File: src/rtl/alu_pkg.sv
// Shared ALU op codes, RV32I opcode/funct constants and the issue payload record
// used by the ID->EX issue stage.
package alu_pkg;

   localparam int XLEN_DEF   = 32;
   localparam int CARD_W_DEF = 5;

   localparam logic [4:0] OP_NOP   = 5'd0;
   localparam logic [4:0] OP_ADD   = 5'd1;
   localparam logic [4:0] OP_SLT   = 5'd2;
   localparam logic [4:0] OP_SUB   = 5'd3;
   localparam logic [4:0] OP_PASSA = 5'd7;
   localparam logic [4:0] OP_PASSB = 5'd8;
   localparam logic [4:0] OP_OR    = 5'd11;
   localparam logic [4:0] OP_AND   = 5'd12;
   localparam logic [4:0] OP_XOR   = 5'd13;
   localparam logic [4:0] OP_SLL   = 5'd16;

   localparam logic [6:0] OPC_OP     = 7'b0110011;
   localparam logic [6:0] OPC_OP_IMM = 7'b0010011;
   localparam logic [6:0] OPC_LUI    = 7'b0110111;
   localparam logic [6:0] OPC_AUIPC  = 7'b0010111;

   localparam logic [2:0] F3_ADD = 3'b000;
   localparam logic [2:0] F3_SLL = 3'b001;
   localparam logic [2:0] F3_SLT = 3'b010;
   localparam logic [2:0] F3_XOR = 3'b100;
   localparam logic [2:0] F3_OR  = 3'b110;
   localparam logic [2:0] F3_AND = 3'b111;

   localparam logic [6:0] F7_BASE = 7'b0000000;
   localparam logic [6:0] F7_ALT  = 7'b0100000;

   typedef struct packed {
      logic [4:0]  card;
      logic [31:0] a;
      logic [31:0] b;
      logic [4:0]  rd;
      logic        we;
      logic        illegal;
   } issue_t;

endpackage

File: src/rtl/alu_op_decode.sv
// Pure combinational RV32I -> ALU decode: op code, operands, destination and
// writeback enable. Unsupported encodings become a NOP with illegal set.
module alu_op_decode
   import alu_pkg::*;
(
   input  logic [31:0] instr,
   input  logic [31:0] pc,
   input  logic [31:0] rs1_data,
   input  logic [31:0] rs2_data,
   output issue_t      dec
);

   logic [6:0]  opcode;
   logic [2:0]  f3;
   logic [6:0]  f7;
   logic [31:0] imm_i;
   logic [31:0] imm_u;

   assign opcode = instr[6:0];
   assign f3     = instr[14:12];
   assign f7     = instr[31:25];
   assign imm_i  = {{20{instr[31]}}, instr[31:20]};
   assign imm_u  = {instr[31:12], 12'b0};

   always_comb begin
      dec         = '0;
      dec.rd      = instr[11:7];
      dec.illegal = 1'b0;
      case (opcode)
         OPC_OP: begin
            dec.a = rs1_data;
            dec.b = rs2_data;
            if (f7 == F7_ALT && f3 == F3_ADD) begin
               dec.card = OP_SUB;
            end else if (f7 == F7_BASE) begin
               case (f3)
                  F3_ADD:  dec.card = OP_ADD;
                  F3_SLL:  dec.card = OP_SLL;
                  F3_SLT:  dec.card = OP_SLT;
                  F3_XOR:  dec.card = OP_XOR;
                  F3_OR:   dec.card = OP_OR;
                  F3_AND:  dec.card = OP_AND;
                  default: dec.illegal = 1'b1;
               endcase
            end else begin
               dec.illegal = 1'b1;
            end
         end
         OPC_OP_IMM: begin
            dec.a = rs1_data;
            dec.b = imm_i;
            case (f3)
               F3_ADD: dec.card = OP_ADD;
               F3_SLT: dec.card = OP_SLT;
               F3_XOR: dec.card = OP_XOR;
               F3_OR:  dec.card = OP_OR;
               F3_AND: dec.card = OP_AND;
               F3_SLL: begin
                  // Only a plain shift amount is accepted; upper imm bits must be clear
                  if (f7 == F7_BASE) begin
                     dec.card = OP_SLL;
                     dec.b    = {27'b0, instr[24:20]};
                  end else begin
                     dec.illegal = 1'b1;
                  end
               end
               default: dec.illegal = 1'b1;
            endcase
         end
         OPC_LUI: begin
            dec.card = OP_PASSB;
            dec.b    = imm_u;
         end
         OPC_AUIPC: begin
            dec.card = OP_ADD;
            dec.a    = pc;
            dec.b    = imm_u;
         end
         default: dec.illegal = 1'b1;
      endcase
      if (dec.illegal) begin
         dec.card = OP_NOP;
         dec.a    = '0;
         dec.b    = '0;
      end
      dec.we = ~dec.illegal & (dec.rd != 5'd0);
   end

endmodule

File: src/rtl/alu_issue_stage.sv
// ID->EX issue stage: decode then a 2-entry skid buffer so in_ready is a flop
// and EX back-pressure never reaches ID combinationally.
//
// state | meaning
// EMPTY | no entries; in_ready=1, out_valid=0
// ONE   | head valid; in_ready=1, out_valid=1
// FULL  | head and skid valid; in_ready=0, out_valid=1
module alu_issue_stage
   import alu_pkg::*;
#(
   parameter int XLEN   = XLEN_DEF,
   parameter int CARD_W = CARD_W_DEF
) (
   input  logic              clk,
   input  logic              rst_n,
   input  logic              in_valid,
   output logic              in_ready,
   input  logic [XLEN-1:0]   in_instr,
   input  logic [XLEN-1:0]   in_pc,
   input  logic [XLEN-1:0]   in_rs1_data,
   input  logic [XLEN-1:0]   in_rs2_data,
   input  logic              flush,
   output logic              out_valid,
   input  logic              out_ready,
   output logic [CARD_W-1:0] out_card,
   output logic [XLEN-1:0]   out_a,
   output logic [XLEN-1:0]   out_b,
   output logic              out_cin,
   output logic [4:0]        out_rd,
   output logic              out_we,
   output logic              out_illegal
);

   typedef enum logic [1:0] {ST_EMPTY, ST_ONE, ST_FULL} occ_t;

   occ_t   state;
   issue_t dec;
   issue_t head;
   issue_t skid;
   logic   acc;
   logic   drn;

   alu_op_decode u_decode (
      .instr    (in_instr),
      .pc       (in_pc),
      .rs1_data (in_rs1_data),
      .rs2_data (in_rs2_data),
      .dec      (dec)
   );

   assign acc = in_valid & in_ready;
   assign drn = out_valid & out_ready;

   always_ff @(posedge clk or negedge rst_n) begin
      if (!rst_n) begin
         state     <= ST_EMPTY;
         in_ready  <= 1'b1;
         out_valid <= 1'b0;
         head      <= '0;
         skid      <= '0;
      end else if (flush) begin
         state     <= ST_EMPTY;
         in_ready  <= 1'b1;
         out_valid <= 1'b0;
      end else begin
         case (state)
            ST_EMPTY: begin
               if (acc) begin
                  head      <= dec;
                  state     <= ST_ONE;
                  out_valid <= 1'b1;
               end
            end
            ST_ONE: begin
               if (acc && !drn) begin
                  skid     <= dec;
                  state    <= ST_FULL;
                  in_ready <= 1'b0;
               end else if (!acc && drn) begin
                  state     <= ST_EMPTY;
                  out_valid <= 1'b0;
               end else if (acc && drn) begin
                  head <= dec;
               end
            end
            ST_FULL: begin
               if (drn) begin
                  head     <= skid;
                  state    <= ST_ONE;
                  in_ready <= 1'b1;
               end
            end
            default: begin
               state     <= ST_EMPTY;
               in_ready  <= 1'b1;
               out_valid <= 1'b0;
            end
         endcase
      end
   end

   assign out_card    = head.card;
   assign out_a       = head.a;
   assign out_b       = head.b;
   assign out_rd      = head.rd;
   assign out_we      = head.we;
   assign out_illegal = head.illegal;
   assign out_cin     = 1'b0;

endmodule

File: config.mk
export PLATFORM = ihp-sg13g2
export DESIGN_NAME = alu_issue_stage
export DESIGN_NICKNAME = d
export VERILOG_FILES = /design/src/rtl/alu_pkg.sv /design/src/rtl/alu_op_decode.sv /design/src/rtl/alu_issue_stage.sv
export SDC_FILE = /design/constraint.sdc
export NUM_CORES = 1
export LEC_CHECK = 0
export BUFFER_PORTS_ARGS = -buffer_cell sg13g2_buf_4
export CAP_MARGIN = 20
export CORE_ASPECT_RATIO = 0.7
export CORE_MARGIN = 18
export CORE_UTILIZATION = 37
export DETAILED_ROUTE_END_ITERATION = 6
export GPL_TIMING_DRIVEN = 0
export PLACE_DENSITY = 0.59
export SYNTH_ARGS = -nofsm -noshare
export SYNTH_HDL_FRONTEND = slang
export SYNTH_SLANG_ARGS = --single-unit
File: constraint.sdc
create_clock -name clk -period 2.7 [get_ports clk]
set_input_delay 0.81 -clock clk [delete_from_list [all_inputs] [get_ports clk]]
set_output_delay 0.81 -clock clk [all_outputs]
set_load 0.03 [all_outputs]
File: ihp-sg13g2_excerpts/config.mk
# Some lines of ihp-sg13g2/config.mk
# The design's config.mk overrides what is set with ?=.
export DONT_USE_CELLS += \
sg13g2_lgcp_1 \
sg13g2_sighold \
sg13g2_slgcp_1 \
sg13g2_dfrbp_2
export IO_PLACER_V ?= Metal2
export IO_PLACER_H ?= Metal3
export MIN_ROUTING_LAYER    ?= Metal2
export MAX_ROUTING_LAYER    ?= Metal5
File: ihp-sg13g2_excerpts/tech.lef
# Some lines of ihp-sg13g2/lef/sg13g2_tech.lef
LAYER Metal1
  TYPE ROUTING ;
  DIRECTION HORIZONTAL ;
  PITCH 0.42 ;
  WIDTH 0.16 ;
END Metal1
LAYER Metal2
  TYPE ROUTING ;
  DIRECTION VERTICAL ;
  PITCH 0.48 ;
  WIDTH 0.20 ;
END Metal2
LAYER Metal3
  TYPE ROUTING ;
  DIRECTION HORIZONTAL ;
  PITCH 0.42 ;
  WIDTH 0.20 ;
END Metal3
LAYER Metal4
  TYPE ROUTING ;
  DIRECTION VERTICAL ;
  PITCH 0.48 ;
  WIDTH 0.20 ;
END Metal4
LAYER Metal5
  TYPE ROUTING ;
  DIRECTION HORIZONTAL ;
  PITCH 0.42 ;
  WIDTH 0.20 ;
END Metal5
# Some lines of ihp-sg13g2/lef/sg13g2_stdcell.lef
SITE CoreSite
  CLASS CORE ;
  SIZE 0.48 BY 3.78 ;
END CoreSite
File: ihp-sg13g2_excerpts/setRC.tcl
# Some lines of ihp-sg13g2/setRC.tcl
# kohm/um and pF/um, for estimates until the routed wires are extracted.
set_layer_rc -layer Metal2 -resistance 2.53519E-03 -capacitance 1.69121E-04
set_layer_rc -layer Metal3 -resistance 1.54329E-03 -capacitance 1.82832E-04
set_layer_rc -layer Metal4 -resistance 6.31424E-04 -capacitance 1.66454E-04
set_layer_rc -layer Metal5 -resistance 6.84051E-04 -capacitance 8.57431E-05
set_wire_rc -signal -resistance 2.07259E-03 -capacitance 1.73072E-04
set_wire_rc -clock -resistance 2.48603E-03 -capacitance 1.44812E-04
File: ihp-sg13g2_excerpts/cells.lib
/* Parts of the Liberty data used for synthesis and timing (excerpt, values as in the source).
   Cells: for some kinds of gate, the type with the most total area after synthesis of run 1. Some
   cells of the worst setup path after synthesis of run 1 are included. Delay tables are given for
   some arcs of that path, cut to the rows and columns near its slews and loads. Of an arc's
   conditions, only those that set its delay on the path are kept. Everything else is left out. */
/* ihp-sg13g2/lib/sg13g2_stdcell_typ_1p20V_25C.lib */
library (sg13g2_stdcell_typ_1p20V_25C) {
  delay_model : table_lookup;
  capacitive_load_unit (1,pf);
  leakage_power_unit : "1pW";
  time_unit : "1ns";
  voltage_unit : "1V";
  nom_temperature : 25;
  nom_voltage : 1.2;
  operating_conditions (sg13g2_stdcell_typ_1p20V_25C) {
    process : 1;
    temperature : 25;
    voltage : 1.2;
  }
  lu_table_template (TIMING_DELAY_7x7ds1) {
    variable_1 : input_net_transition;
    variable_2 : total_output_net_capacitance;
  }
  cell (sg13g2_a22oi_1) {
    area : 10.8486;
    pin (Y) {
      direction : "output";
      function : "!((A1*A2)+(B1*B2))";
      timing () {
        related_pin : "B2";
        timing_sense : negative_unate;
        timing_type : combinational;
        when : "(A1 * !A2)";
        cell_fall (TIMING_DELAY_7x7ds1) {
          index_1 ("0.0186, 0.0966");
          index_2 ("0.001, 0.0234");
          values ( \
            "0.0346027, 0.128508", \
            "0.0598503, 0.170419" \
          );
        }
      }
    }
    pin (A1) {
      direction : "input";
      capacitance : 0.00310361;
    }
    pin (A2) {
      direction : "input";
      capacitance : 0.00309569;
    }
    pin (B1) {
      direction : "input";
      capacitance : 0.00303787;
    }
    pin (B2) {
      direction : "input";
      capacitance : 0.00301539;
    }
  }
  cell (sg13g2_and2_1) {
    area : 9.072;
    pin (X) {
      direction : "output";
      function : "(A*B)";
      timing () {
        related_pin : "A";
        timing_sense : positive_unate;
        timing_type : combinational;
        cell_rise (TIMING_DELAY_7x7ds1) {
          index_1 ("0.0186, 0.0966, 0.174");
          index_2 ("0.001, 0.0234");
          values ( \
            "0.0662975, 0.135082", \
            "0.0984872, 0.168245", \
            "0.119611, 0.190195" \
          );
        }
      }
    }
    pin (A) {
      direction : "input";
      capacitance : 0.00254256;
    }
    pin (B) {
      direction : "input";
      capacitance : 0.00253612;
    }
  }
  cell (sg13g2_buf_4) {
    area : 14.5152;
    pin (X) {
      direction : "output";
      function : "A";
      timing () {
        related_pin : "A";
        timing_sense : positive_unate;
        timing_type : combinational;
        cell_fall (TIMING_DELAY_7x7ds1) {
          index_1 ("0.0186, 0.0966");
          index_2 ("0.001, 0.0936");
          values ( \
            "0.0624446, 0.126646", \
            "0.0998451, 0.165055" \
          );
        }
      }
    }
    pin (A) {
      direction : "input";
      capacitance : 0.00370215;
    }
  }
  cell (sg13g2_dfrbpq_1) {
    area : 48.9888;
    cell_leakage_power : 510.516;
    pin (Q) {
      direction : "output";
      function : "IQ";
    }
    pin (CLK) {
      direction : "input";
      capacitance : 0.00276968;
    }
    pin (D) {
      direction : "input";
      capacitance : 0.00141962;
    }
    pin (RESET_B) {
      direction : "input";
      capacitance : 0.00508666;
    }
    ff (IQ,IQN) {
      clear : "RESET_B'";
      clocked_on : "CLK";
      next_state : "D";
    }
  }
  cell (sg13g2_nand2_1) {
    area : 7.2576;
    cell_leakage_power : 81.2456;
    pin (Y) {
      direction : "output";
      function : "!(A*B)";
    }
    pin (A) {
      direction : "input";
      capacitance : 0.00288593;
    }
    pin (B) {
      direction : "input";
      capacitance : 0.00297812;
    }
  }
  cell (sg13g2_o21ai_1) {
    area : 9.072;
    cell_leakage_power : 126.64;
    pin (Y) {
      direction : "output";
      function : "!((A1+A2)*B1)";
    }
    pin (A1) {
      direction : "input";
      capacitance : 0.00337155;
    }
    pin (A2) {
      direction : "input";
      capacitance : 0.0033406;
    }
    pin (B1) {
      direction : "input";
      capacitance : 0.00320963;
    }
  }
  cell (sg13g2_or3_1) {
    area : 12.7008;
    pin (X) {
      direction : "output";
      function : "(A+B+C)";
      timing () {
        related_pin : "C";
        timing_sense : positive_unate;
        timing_type : combinational;
        cell_fall (TIMING_DELAY_7x7ds1) {
          index_1 ("0.0186, 0.0966");
          index_2 ("0.001, 0.0234");
          values ( \
            "0.11264, 0.18736", \
            "0.141305, 0.216676" \
          );
        }
      }
    }
    pin (A) {
      direction : "input";
      capacitance : 0.00259423;
    }
    pin (B) {
      direction : "input";
      capacitance : 0.00252763;
    }
    pin (C) {
      direction : "input";
      capacitance : 0.00240308;
    }
  }
}
-- Yosys cells after proc, flatten, opt, wreduce, memory -nomap -nowiden
Cells that the tools add are included.
W data, S select, Z words.
- output and inout bits: 79
- logic and storage cells: 103
- register bits: 156
- input port bits: 133
- reduce and logical (&&, ||, !) cells: 20
- equality and inequality tests: 25
- bitwise operators: 5
- mux-type cells: 38
- operator list (cell ; number):
    $mux W76 ; 5
    $pmux W76 S3 ; 1
    $pmux W32 S3 ; 1
    $mux W69 ; 1
    $mux W32 ; 2
    $pmux W32 S2 ; 1
    $pmux W5 S6 ; 2
    $eq A7 B6 Y1 const B ; 3
    $pmux W5 S4 ; 1
    $mux W5 ; 3
    $ne A3 B3 Y1 const B ; 5
    $eq A7 B5 Y1 const B ; 2
    $ne A2 B2 Y1 const B ; 7
    $mux W1 ; 11
    $mux W2 ; 5
    $eq A3 B3 Y1 const B ; 3
    $pmux W1 S3 ; 3
    $reduce_and A3 Y1 ; 3
    $logic_not A7 Y1 ; 1
    $reduce_and A7 Y1 ; 1
    $pmux W2 S3 ; 1
    $reduce_or A6 Y1 ; 1
    $reduce_bool A5 Y1 ; 1
    $reduce_or A5 Y1 ; 1
    other kinds (15) ; 23

-- Longest topological paths before layout
Gate-level depths: netlist of run 1.
- word-level depth: 12
- depth in mapped cells: 10
- depth with buffers taken out: 6

-- Cells and area by module
Synthesis of run 1 repeated with hierarchy kept, for this count alone.
- cells, all modules: 709
- area total of the unflattened synthesis: 14994.2 um2
- modules (own cells, without submodules) (module ; instances ; area an instance (um2) ; seq. area each (um2) ; cells each):
    alu_issue_stage ; 1 ; 12606.5 ; 7642.3 ; 445
    alu_op_decode ; 1 ; 2387.7 ; 0.0 ; 264

-- Worst setup path before layout of run 1
OpenSTA, ideal clock, no wires.
- path kind: input-to-reg
- start point: in in_instr[1]
- end point: reg head, in the netlist out_b[21]
- data arrival time: 1.721 ns
- data required time: 2.577 ns
- setup time: 0.123 ns
- path slack: 0.856 ns
- stages on the path: 9
- path buffers: 3
- path through: nand3_1 -> or3_1 -> buf_4 -> nor4_2 -> and2_1 -> buf_8 -> buf_16 -> a22oi_1 -> a21oi_1
- word-level cells in the longest chain between the ends: 8
- elaborated cells on any way between the ends: 13
- classes of those cells: 4 x eq/ne; 8 x mux; 1 x reduce/logical
- ends and longest elaborated chain (item ; line ; source):
    start, declared ; alu_issue_stage.sv:18 ; input logic [XLEN-1:0] in_instr,
    $eq A7 B6 Y1 / $eq A7 B5 Y1 (equally long branches) ; alu_op_decode.sv:29 ; case (opcode)
    $reduce_or A2 Y1 (no line) ; -- ;
    $pmux W32 S3 / $pmux W1 S3 (equally long branches) ; alu_op_decode.sv:29 ;
    $mux W69 * ; alu_op_decode.sv:81 ; if (dec.illegal) begin
    $mux W76 ; alu_issue_stage.sv:82 ; end else if (acc && drn) begin
    $mux W76 ; alu_issue_stage.sv:79 ; end else if (!acc && drn) begin
    $mux W76 ; alu_issue_stage.sv:75 ; if (acc && !drn) begin
    $pmux W76 S3 * ; alu_issue_stage.sv:66 ; case (state)
    end signal, assigned ; alu_issue_stage.sv:88 ; head <= skid;
    end, declared ; alu_issue_stage.sv:38 ; issue_t head;
Mark *: on every way between the ends. The rest lies on a longest branch, timed or not. The select of a mux whose other input is x is not followed.
A chain may end at the register's enable or synchronous reset.

-- Worst setup path in the final report of run 1
- start point: in in_valid
- end point: reg head, in the netlist out_rd[0]
- word-level cells in the longest chain between the ends: 5
- elaborated cells on any way between the ends: 10
- classes of those cells: 4 x eq/ne; 1 x bitwise; 5 x reduce/logical
- ends and longest elaborated chain (item ; line ; source):
    start, declared ; alu_issue_stage.sv:16 ; input logic in_valid,
    $and A1 B1 Y1 * ; alu_issue_stage.sv:51 ; assign acc = in_valid & in_ready;
    $logic_not A1 Y1 ; alu_issue_stage.sv:79 ;
    $logic_and A1 B1 Y1 ; alu_issue_stage.sv:79 ;
    $ne A2 B2 Y1 (no line) ; -- ;
    $reduce_and A7 Y1 (no line) * ; -- ;
Mark *: on every way between the ends. The rest lies on a longest branch, timed or not.

-- Cells and area after synthesis of run 1, for the excerpt's cell types
- cells by type (cell type ; number ; area (um2)):
    dfrbpq_1 ; 156 ; 7642.3
    o21ai_1 ; 129 ; 1170.3
    nand2_1 ; 137 ; 994.3
    a22oi_1 ; 70 ; 759.4
    buf_4 ; 19 ; 275.8
    and2_1 ; 12 ; 108.9
    or3_1 ; 2 ; 25.4
    types not in the excerpt (26) ; 340 ; 3717.7
    total ; 865 ; 14694.0

-- Cell delays on the worst setup path before layout of run 1
OpenSTA, ideal clock, no wires.
- path kind: input-to-reg
- input arrival: 0.8100 ns
- arc by arc (cell type ; pins ; transitions ; input transition (ns) ; load capacitance (pF) ; cell delay (ns)):
    nand3_1 ; C->Y ; rise->fall ; 0.0000 ; 0.0079 ; 0.0921
    or3_1 ; C->X ; fall->fall ; 0.0871 ; 0.0036 ; 0.1464
    buf_4 ; A->X ; fall->fall ; 0.0364 ; 0.0201 ; 0.0843
    nor4_2 ; A->Y ; fall->rise ; 0.0308 ; 0.0111 ; 0.1759
    and2_1 ; A->X ; rise->rise ; 0.1620 ; 0.0087 ; 0.1406
    buf_8 ; A->X ; rise->rise ; 0.0526 ; 0.0408 ; 0.0880
    buf_16 ; A->X ; rise->rise ; 0.0350 ; 0.0308 ; 0.0698
    a22oi_1 ; B2->Y ; rise->fall ; 0.0224 ; 0.0030 ; 0.0443
    a21oi_1 ; A2->Y ; fall->rise ; 0.0533 ; 0.0014 ; 0.0699
- data arrival time: 1.7212 ns
- data required time: 2.5768 ns
- path slack: 0.8555 ns

==> results of run 1 <==
## cell families (layout without fill, tap and decap cells)
kind of cell	Yosys count	after routing	share of synthesized area
buf+inv	126	482	0.0937
other cells	1	1	0.000494
mux	52	52	0.0642
flops	156	156	0.520
compound gates	278	278	0.182
xor+xnor	1	1	0.000988
simple gates	251	251	0.139
## through the flow
step | hold WS (ps) | instance area, sq um | power (W) | TNS [ps] | cells
global placement | 272 | 17700 | 0.00464 | 0 | 1071
finish | 282 | 19900 | 0.00723 | 0 | 1221
CTS | 283 | 19900 | 0.00726 | 0 | 1221
floorplan | 263 | 14700 | 0.00412 | 0 | 865
global route | 295 | 19900 | 0.00748 | 0 | 1221
detailed placement | 276 | 18400 | 0.00468 | -2980 | 1168
## power breakdown
group          total, W  internal [W]  switching (W)
clock network   0.00258       0.00176       0.000815
logic           0.00105      0.000482       0.000569
registers       0.00360       0.00349       0.000108
total           0.00723       0.00574        0.00149
## cell type report
cell class                 instances  share of cell area
buffer                            75              0.0552
clock buffer                      49              0.0755
clock inverter                     4             0.00109
inverter                          51              0.0139
multi-input combinational        582               0.285
sequential                       156               0.384
tie                                1            0.000364
timing repair buffer             303               0.185
## Yosys cell counts, types with 9 or more instances
cell type	instances
nand4_1	14
buf_4	19
mux2_1	52
a21oi_1	74
buf_2	9
a22oi_1	70
and2_1	12
nor2_1	49
nand2_1	137
buf_1	28
inv_1	51
o21ai_1	129
buf_8	12
dfrbpq_1	156
## critical path, cell delays in order
cell      delay, ps
buf_4            70
nand2b_2        100
nor2_1          130
a22oi_1         100
nor2_1           70
buf_4           120
buf_1           310
buf_16          170
buf_1           310
buf_2           210
buf_1           210
a21oi_1         110
## path summary, 6_finish.rpt
path	endpoint	from	depth (start not counted)
max in group asynchronous	out_a[30]$_DFFE_PN0P_	rst_n	5
min in group asynchronous	skid[8]$_DFFE_PN0P_	rst_n	3
setup reg to reg	out_rd[0]$_DFFE_PN0P_	state[1]$_DFFE_PN0P_	13
setup / recovery	out_rd[0]$_DFFE_PN0P_	in_valid	12
hold reg to reg	skid[66]$_DFFE_PN0P_	skid[66]$_DFFE_PN0P_	2
hold / removal	skid[66]$_DFFE_PN0P_	skid[66]$_DFFE_PN0P_	2
## flip-flops by register name, indices dropped and copies added, names as in the netlist
register and flops:
state 2, out_a 32, out_card 5, out_rd 5
out_valid 1, out_b 32, skid 76, out_we 1
in_ready 1, out_illegal 1
## metal layers
layer | wire length [um] | track usage
Metal2 | 19300 | 0.209
Metal3 | 22100 | 0.189
Metal4 | 549 | 0.000463
Metal5 | 0 | 0
==> results.py, run 1 <==
metrics = {
    "final_layout": {
        "final_core_util": 0.516,
        "area_delta_synth_final_pct": 35.5,
        "insertedDiodeCount": 0,
        "fin_nets": 1352,
        "layout_common_cells": "buf_4 (225), dfrbpq_1 (156), nand2_1 (137)",
        "final_common_cell": "buf_4",
        "fillerInstances": 2189,
        "multi_input_comb_area_sq_um": 5670,
        "seq_area_sq_um": 7640,
        "drive_gt1_frac": 0.251,
    },
    "sta": {
        "slew_viol_final": 0,
        "rsz0062_at_grt": "false",
        "clock.fmax_ghz": 0.402,
        "fanout_violations": 1,
        "slew_headroom": 0.813,
        "finalCritPeriodShare": 0.922,
        "min_period_ps": 2490,
        "finalWorstSetupSlack_ps": 210,
        "tightest_slew_ps": 468,
        "fin_skew_ps": 15.6,
        "finalHoldViolations": 0,
        "final-setup-viol-count": 0,
    },
    "detailed_routing": {
        "viasPerCell": 6.14,
        "drt_iter0_markers": 345,
        "routed-via-count": 7496,
        "drtPass1Iterations": 5,
        "wl_mm": 42.0,
        "wl_per_cell_um": 34.4,
        "drc": 0,
        "antenna_left": 0,
    },
    "outcome": {
        "status": "finished with violations",
        "violations": "max-fanout violations",
    },
    "clocking": {
        "cts_num_sinks": 156,
        "cts_setup_buffers": 0,
        "cts_buffers": 49,
        "clock_path_buffers": 3,
        "cts_tree": "done",
        "post_cts_resized": 0,
        "clk_pin_slew_ps": 20,
        "cts-root-buf": "buf_8",
        "clk_latency_ps": 380,
        "holdBufCountCts": 0,
        "cts-htree-levels": 5,
    },
    "placed_design": {
        "dp_slack_ps": -165,
        "portBuffers": 206,
        "hpwl_mm": 33.7,
        "place_congestion": 0.569,
    },
    "synthesis": {
        "avgSynthCellArea_sq_um": 17.0,
        "synth_cells": 865,
        "ys.flop_type": "dfrbpq_1",
        "yosysTopAreaCell": "dfrbpq_1",
        "ys_ff_latch": 156,
        "postSynthNetCount": 998,
        "synth-seq-area-share": 0.520,
        "synthTopCellsByArea": "dfrbpq_1 (52%), o21ai_1 (8.0%), nand2_1 (6.8%), mux2_1 (6.4%), a22oi_1 (5.2%)",
        "yosysUniqueCellTypes": 33,
        "syn_area_sq_um": 14700,
        "yosysTopAreaCellShare": 0.520,
        "yosys_warnings": 1,
    },
    "grt": {
        "grt_max_degree": 17,
        "grt_usage": 0.0995,
        "antenna_found_initial": 0,
        "grt_overflow": 0,
        "grt_pass1_vias": 8363,
        "grt_pass1_wl_mm": 62.8,
    },
    "pwr": {
        "leakage_nw": 1320,
        "power_density_nw_per_um2": 363,
        "vdd_drop_max_v": 0.00484,
    },
    "worst_setup_path": {
        "critPathCaptureType": "flop",
        "path_class": "primary input to flop",
        "setup.worst_path.start_class": "primary input",
        "cp.required_ps": 2940,
        "path_max_fanout": 8,
        "arrival_ps": 2730,
        "ff2ff_setup_slack_ps": 280,
    },
    "floorplanning": {
        "start_util": 0.381,
        "die_w_um": 274,
        "rows": 43,
        "io_pins": 212,
        "fp.dieH_um": 203,
        "core_sq_um": 38600,
        "die_area_sq_um": 55600,
        "taps": 0,
    },
    "run": {
        "maxCapViolCount": 0,
    },
    "worst_hold_path": {
        "hp-class": "flop to flop",
    },
}
Note: power is estimated with default switching activity, not from simulation.
==> inputs of run 2 (changes only) <==
--- a/config.mk
+++ b/config.mk
@@ -5,6 +5,7 @@
 export SDC_FILE = /design/constraint.sdc
 export NUM_CORES = 1
 export LEC_CHECK = 0
+export ABC_AREA = 1
 export BUFFER_PORTS_ARGS = -buffer_cell sg13g2_buf_4
 export CAP_MARGIN = 20
 export CORE_ASPECT_RATIO = 0.7
@@ -12,7 +13,7 @@
 export CORE_UTILIZATION = 37
 export DETAILED_ROUTE_END_ITERATION = 6
 export GPL_TIMING_DRIVEN = 0
-export PLACE_DENSITY = 0.59
+export PLACE_DENSITY = 0.58
 export SYNTH_ARGS = -nofsm -noshare
 export SYNTH_HDL_FRONTEND = slang
 export SYNTH_SLANG_ARGS = --single-unit
==> constraint.sdc (replaced) <==
create_clock -name clk -period 3 [get_ports clk]
set_input_delay 0.9 -clock clk [delete_from_list [all_inputs] [get_ports clk]]
set_output_delay 0.9 -clock clk [all_outputs]
set_load 0.03 [all_outputs]
==> run 2 against run 1 <==
Synthesized cell count grew 36%. First-iteration DRC count grew 16%. Sequential cell count is the same. Sequential share of layout area shrank 2.0 points. The flow still finishes with violations (max-fanout violations). Worst hold slack gained 10 ps. Global-route usage shrank 0.15 points. Die area grew 6.0%.
==> results.py, run 2 <==
metrics = {
    "clocking": {
        "cts_tree": "done",
        "cts_buffers": 49,
        "clock_path_buffers": 3,
        "clk_latency_ps": 370,
        "cts_num_sinks": 156,
        "cts_setup_buffers": 0,
        "holdBufCountCts": 0,
        "post_cts_resized": 0,
        "clk_pin_slew_ps": 30,
        "cts-htree-levels": 5,
        "cts-root-buf": "buf_8",
    },
    "synthesis": {
        "synthTopCellsByArea": "dfrbpq_1 (49%), nand2_1 (19%), a21oi_1 (8.8%), inv_1 (4.8%), nor2_1 (3.8%)",
        "synth.top_cells.by_count": "nand2_1 (414), dfrbpq_1 (156), a21oi_1 (153)",
        "synth-seq-area-share": 0.486,
        "synth_cells": 1178,
        "postSynthNetCount": 1311,
        "yosysTopAreaCellShare": 0.486,
        "ys_ff_latch": 156,
        "ys.flop_type": "dfrbpq_1",
        "avgSynthCellArea_sq_um": 13.4,
        "syn_area_sq_um": 15700,
        "yosys_warnings": 1,
        "synth.most_common_cell": "nand2_1",
        "yosysUniqueCellTypes": 27,
        "yosysTopAreaCell": "dfrbpq_1",
    },
    "worst_setup_path": {
        "max_stage_delay_ps": 370,
        "critPathSlowestCell": "buf_1",
        "critPathTopFamily": "buffers and inverters",
        "arrival_ps": 2760,
        "critPathCaptureType": "flop",
        "path_class": "primary input to flop",
        "critPathMostFrequentCell": "nand2_1",
        "cp.required_ps": 3260,
        "setup.worst_path.start_class": "primary input",
        "crit_buf_inv": 5,
        "path_max_fanout": 8,
        "crit_chain": "buf_4 > nor2_1 > nand2_1 > nor2_2 > a21oi_1 > nand2_1 > nand2_1 > nor2_2 > buf_8 > buf_1 > buf_16 > buf_1 > nand2_2 > nand2_1 > nand2_1 > nand2_1",
    },
    "floorplanning": {
        "die_w_um": 283,
        "rows": 45,
        "die_area_sq_um": 58900,
        "taps": 0,
        "core_sq_um": 41900,
        "io_pins": 212,
        "start_util": 0.376,
        "fp.dieH_um": 209,
    },
    "placed_design": {
        "place_congestion": 0.534,
        "placed_cells": 1484,
        "hpwl_mm": 35.1,
        "portBuffers": 209,
    },
    "grt": {
        "grt_pass1_wl_mm": 65.1,
        "grt_pass1_vias": 9098,
        "grt_usage": 0.0980,
        "grt_overflow": 0,
        "antenna_found_initial": 0,
        "grt_max_degree": 17,
    },
    "sta": {
        "slew_viol_final": 0,
        "slew_headroom": 0.816,
        "tightest_slew_ps": 461,
        "finalCritPeriodShare": 0.836,
        "rsz0062_at_grt": "false",
        "final-setup-viol-count": 0,
        "fin_skew_ps": 5.20,
        "setup-tns-final_ps": 0,
        "min_period_ps": 2510,
        "finalHoldViolations": 0,
        "fanout_violations": 1,
        "clock.fmax_ghz": 0.399,
        "holdWs_ps": 292,
    },
    "outcome": {
        "violations": "max-fanout violations",
        "status": "finished with violations",
    },
    "run": {
        "maxCapViolCount": 0,
    },
    "detailed_routing": {
        "viasPerCell": 5.54,
        "drc": 0,
        "wl_mm": 43.6,
        "routed-via-count": 8514,
        "antenna_left": 0,
        "drtPass1Iterations": 5,
        "drt_iter0_markers": 401,
        "wl_per_cell_um": 28.4,
    },
    "final_layout": {
        "largest_reg_flops": 76,
        "final_common_cell": "nand2_1",
        "multi_input_comb_area_sq_um": 6530,
        "layout_common_cells": "nand2_1 (414), buf_4 (213), dfrbpq_1 (156)",
        "drive_gt1_frac": 0.217,
        "seq_area_sq_um": 7640,
        "fin_cells": 1537,
        "insertedDiodeCount": 0,
        "top_register": "skid",
        "fillerInstances": 2506,
        "area_delta_synth_final_pct": 33.4,
        "fin_nets": 1668,
    },
    "pwr": {
        "p_total_w": 0.00779,
        "vdd_drop_max_v": 0.0127,
        "leakage_nw": 1450,
        "power_density_nw_per_um2": 371,
    },
    "worst_hold_path": {
        "hp-class": "flop to flop",
    },
}
## run 2: changes by cell type after synthesis, sizes merged, moves of 42 or more
cell / delta
a21oi: +78
a22oi: -67
inv: +90
mux2: -51
nand2: +317
nor2: +42
o21ai: -66
## run 2: cells by family after synthesis
logic type / Yosys count / synth area share
compound gates: 220 / 0.127
buf+inv: 216 / 0.0994
flops: 156 / 0.486
mux: 1 / 0.00115
other cells: 1 / 0.000461
simple gates: 584 / 0.286
## run 2: per-layer routing
layer   up-vias  global-route usage  routed length [um]
Metal4        0                   0                 776
Metal3      115               0.170               21100
Metal5        -                   0                   0
Metal1     4487                   -                   -
Metal2     3912               0.228               21800
## run 2: through the flow
| stage | instance area, sq um | util | setup WS [ps] |
|---|---|---|---|
| after global placement | 18800 | 0.448 | 717 |
| final | 21000 | 0.501 | 492 |
| after global routing | 21000 | 0.501 | 354 |
| after CTS | 21000 | 0.501 | 467 |
| after floorplan | 15700 | - | 1070 |
| after detailed placement | 19500 | 0.465 | 77.3 |
## run 2: area by class of cell
cell class	count	area share
multi-input cells	805	0.311
flip-flops and latches	156	0.364
repair buffers	306	0.178
clock buffers	49	0.0716
clock inverters	4	0.00104
plain buffers	75	0.0378
inverters	141	0.0366
tie cells	1	0.000346
## run 2: power breakdown
group	switching, W	total (W)	internal [W]
Combinational	0.000848	0.00147	0.000621
Clock	0.000725	0.00231	0.00158
Sequential	0.000224	0.00401	0.00379
Total	0.00180	0.00779	0.00599
## run 2: final timing paths
check,depth (start not counted),end,from,slack [ps]
worst max register to register,12,skid[51]$_DFFE_PN0P_,in_ready$_DFFE_PN1P_,1280
worst max-delay path,16,out_b[18]$_DFFE_PN0P_,in_instr[27],490
worst min-delay path,2,out_a[27]$_DFFE_PN0P_,out_a[27]$_DFFE_PN0P_,290
min in group asynchronous,3,skid[31]$_DFFE_PN0P_,rst_n,1110
worst min register to register,2,out_a[27]$_DFFE_PN0P_,out_a[27]$_DFFE_PN0P_,290
max in group asynchronous,5,skid[2]$_DFFE_PN0P_,rst_n,1260
## run 2: worst register-to-register path, stage by stage (launching register included)
cell and delay [ps]:
dfrbpq_1 160, inv_1 60, nand2_1 140, nor2_1 90
inv_1 70, nor2_1 60, buf_2 160, buf_8 110
buf_1 210, buf_1 170, buf_1 210, nor2_1 70
a21oi_1 80
==> inputs of run 3 (changes only) <==
--- a/config.mk
+++ b/config.mk
@@ -13,7 +13,7 @@
 export CORE_UTILIZATION = 37
 export DETAILED_ROUTE_END_ITERATION = 6
 export GPL_TIMING_DRIVEN = 0
-export PLACE_DENSITY = 0.58
+export PLACE_DENSITY = 0.61
 export SYNTH_ARGS = -nofsm -noshare
 export SYNTH_HDL_FRONTEND = slang
 export SYNTH_SLANG_ARGS = --single-unit
==> constraint.sdc (replaced) <==
create_clock -name clk -period 2.3 [get_ports clk]
set_input_delay 0.69 -clock clk [delete_from_list [all_inputs] [get_ports clk]]
set_output_delay 0.69 -clock clk [all_outputs]
set_load 0.03 [all_outputs]
==> run 3 against run 2 <==
The flow still finishes with violations (max-fanout violations). Die area is the same. Worst setup slack worse by 330 ps. Via count is 1.0% higher. Global-route usage about the same. Sequential share of layout area barely moved. First-iteration DRC count is 10% higher. Clock power grew 32%. Combinational power grew 31%. Final area about the same. Critical endpoint is now out_b[26]$_DFFE_PN0P_. Largest power group unchanged.
==> results.py, run 3 (synthesis gave the netlist of run 2 again) <==
metrics = {
    "outcome": {
        "status": "finished with violations",
        "violations": "max-fanout violations",
    },
    "worst_setup_path": {
        "critPathSlowestCell": "buf_2",
        "arrival_ps": 2390,
        "crit_chain": "buf_4 > inv_1 > nand3_1 > buf_4 > nor2_2 > buf_8 > nand3_1 > inv_1 > nor2_2 > buf_8 > buf_2 > buf_16 > buf_1 > nand2_2 > nand2_1 > nand2_1 > nand2_1",
        "r2r-start": "state[1]$_DFFE_PN0P_",
        "worstSetupStartpoint": "in_instr[2]",
        "critPathMostFrequentCell": "nand2_1",
        "cp.required_ps": 2540,
        "max_stage_delay_ps": 230,
        "setup.worst_path.start_class": "primary input",
        "path_max_fanout": 8,
        "path_class": "primary input to flop",
        "critPathCaptureType": "flop",
    },
    "detailed_routing": {
        "wl_mm": 43.7,
        "viasPerCell": 5.60,
        "drt_iter0_markers": 442,
        "wl_per_cell_um": 28.4,
        "antenna_left": 0,
        "drc": 0,
        "routed-via-count": 8600,
        "drtPass1Iterations": 5,
    },
    "floorplanning": {
        "die_area_sq_um": 58900,
        "fp.dieH_um": 209,
        "core_sq_um": 41900,
        "taps": 0,
        "io_pins": 212,
        "rows": 45,
        "die_w_um": 283,
        "start_util": 0.376,
    },
    "clocking": {
        "cts_num_sinks": 156,
        "cts-htree-levels": 5,
        "clock_path_buffers": 3,
        "clk_latency_ps": 370,
        "clk_pin_slew_ps": 30,
        "cts-root-buf": "buf_8",
        "holdBufCountCts": 0,
        "cts_tree": "done",
        "cts_buffers": 49,
    },
    "pwr": {
        "power_density_nw_per_um2": 485,
        "vdd_drop_max_v": 0.0153,
        "leakage_nw": 1440,
        "p_total_w": 0.0102,
    },
    "sta": {
        "min_period_ps": 2140,
        "slew_viol_final": 0,
        "finalHoldViolations": 0,
        "finalCritPeriodShare": 0.931,
        "rsz0062_at_grt": "false",
        "fin_skew_ps": 15.2,
        "slew_headroom": 0.883,
        "fanout_violations": 1,
        "clock.fmax_ghz": 0.467,
        "tightest_slew_ps": 293,
        "setup-tns-final_ps": 0,
        "final-setup-viol-count": 0,
    },
    "grt": {
        "grt_pass1_vias": 9130,
        "grt_pass1_wl_mm": 65.5,
        "antenna_found_initial": 0,
        "grt_overflow": 0,
        "grt_usage": 0.0975,
        "grt_max_degree": 17,
    },
    "final_layout": {
        "drive_gt1_frac": 0.219,
        "final_common_cell": "nand2_1",
        "largest_reg_flops": 76,
        "final_core_util": 0.502,
        "final_area_sq_um": 21000,
        "layout_common_cells": "nand2_1 (414), buf_4 (213), dfrbpq_1 (156)",
        "fillerInstances": 2525,
        "top_register": "skid",
        "fin_nets": 1668,
        "insertedDiodeCount": 0,
        "area_delta_synth_final_pct": 33.5,
    },
    "placed_design": {
        "hpwl_mm": 34.9,
        "portBuffers": 209,
        "place_congestion": 0.519,
        "placed_area_sq_um": 19500,
    },
    "run": {
        "maxCapViolCount": 0,
    },
    "worst_hold_path": {
        "min_from": "out_b[20]$_DFFE_PN0P_",
        "hp-class": "flop to flop",
    },
}
[run 3: path summary, 6_finish.rpt]
check                      depth (start not counted)  slack [ps]               endpoint
setup / recovery                                  17         160  out_b[26]$_DFFE_PN0P_
hold / removal                                     2         290  out_b[20]$_DFFE_PN0P_
setup reg to reg                                  11         510   skid[51]$_DFFE_PN0P_
hold reg to reg                                    2         290  out_b[20]$_DFFE_PN0P_
max in group asynchronous                          4         960   skid[34]$_DFFE_PN0P_
min in group asynchronous                          3         910  out_b[21]$_DFFE_PN0P_
[run 3: area by class of cell]
type / instances / area (sq um) / area share
inverters: 141 / 769 / 0.0366
plain buffers: 75 / 795 / 0.0378
repair buffers: 306 / 3740 / 0.178
clock buffers: 49 / 1500 / 0.0716
clock inverters: 4 / 21.8 / 0.00104
multi-input cells: 805 / 6530 / 0.311
tie cells: 1 / 7.26 / 0.000345
flip-flops and latches: 156 / 7640 / 0.364
[run 3: repair_timing]
action                     4_1_cts  5_1_grt
setup buffers                    0        0
setup endpoints to repair       33        3
gates resized for setup          1        2
hold endpoints to repair         0        0
[run 3: layer usage]
metal / wire (um) / track usage / share of wire / up-vias
Metal5: 15 / 0 / 0.00034 / -
Metal4: 670 / 0.000531 / 0.015 / 4
Metal3: 20800 / 0.168 / 0.48 / 136
Metal2: 22200 / 0.229 / 0.51 / 3975
Metal1: - / - / - / 4485
[run 3: stage by stage]
stage	instances	hold slack, ps	setup WS (ps)
floorplan	1178	279	577
global placement	1387	286	227
detailed placement	1484	286	-447
CTS	1537	295	157
global route	1537	302	15.6
finish	1537	291	158
[run 3: power breakdown]
group          total (W)  internal [W]  switching, W
Combinational    0.00192      0.000810       0.00111
Sequential       0.00524       0.00494      0.000295
Clock            0.00304       0.00207      0.000971
[run 3: critical path, delay by kind of cell]
family                 cells  cell delay (ps)
buffers and inverters      9             1140
and+or+nand+nor            8              550
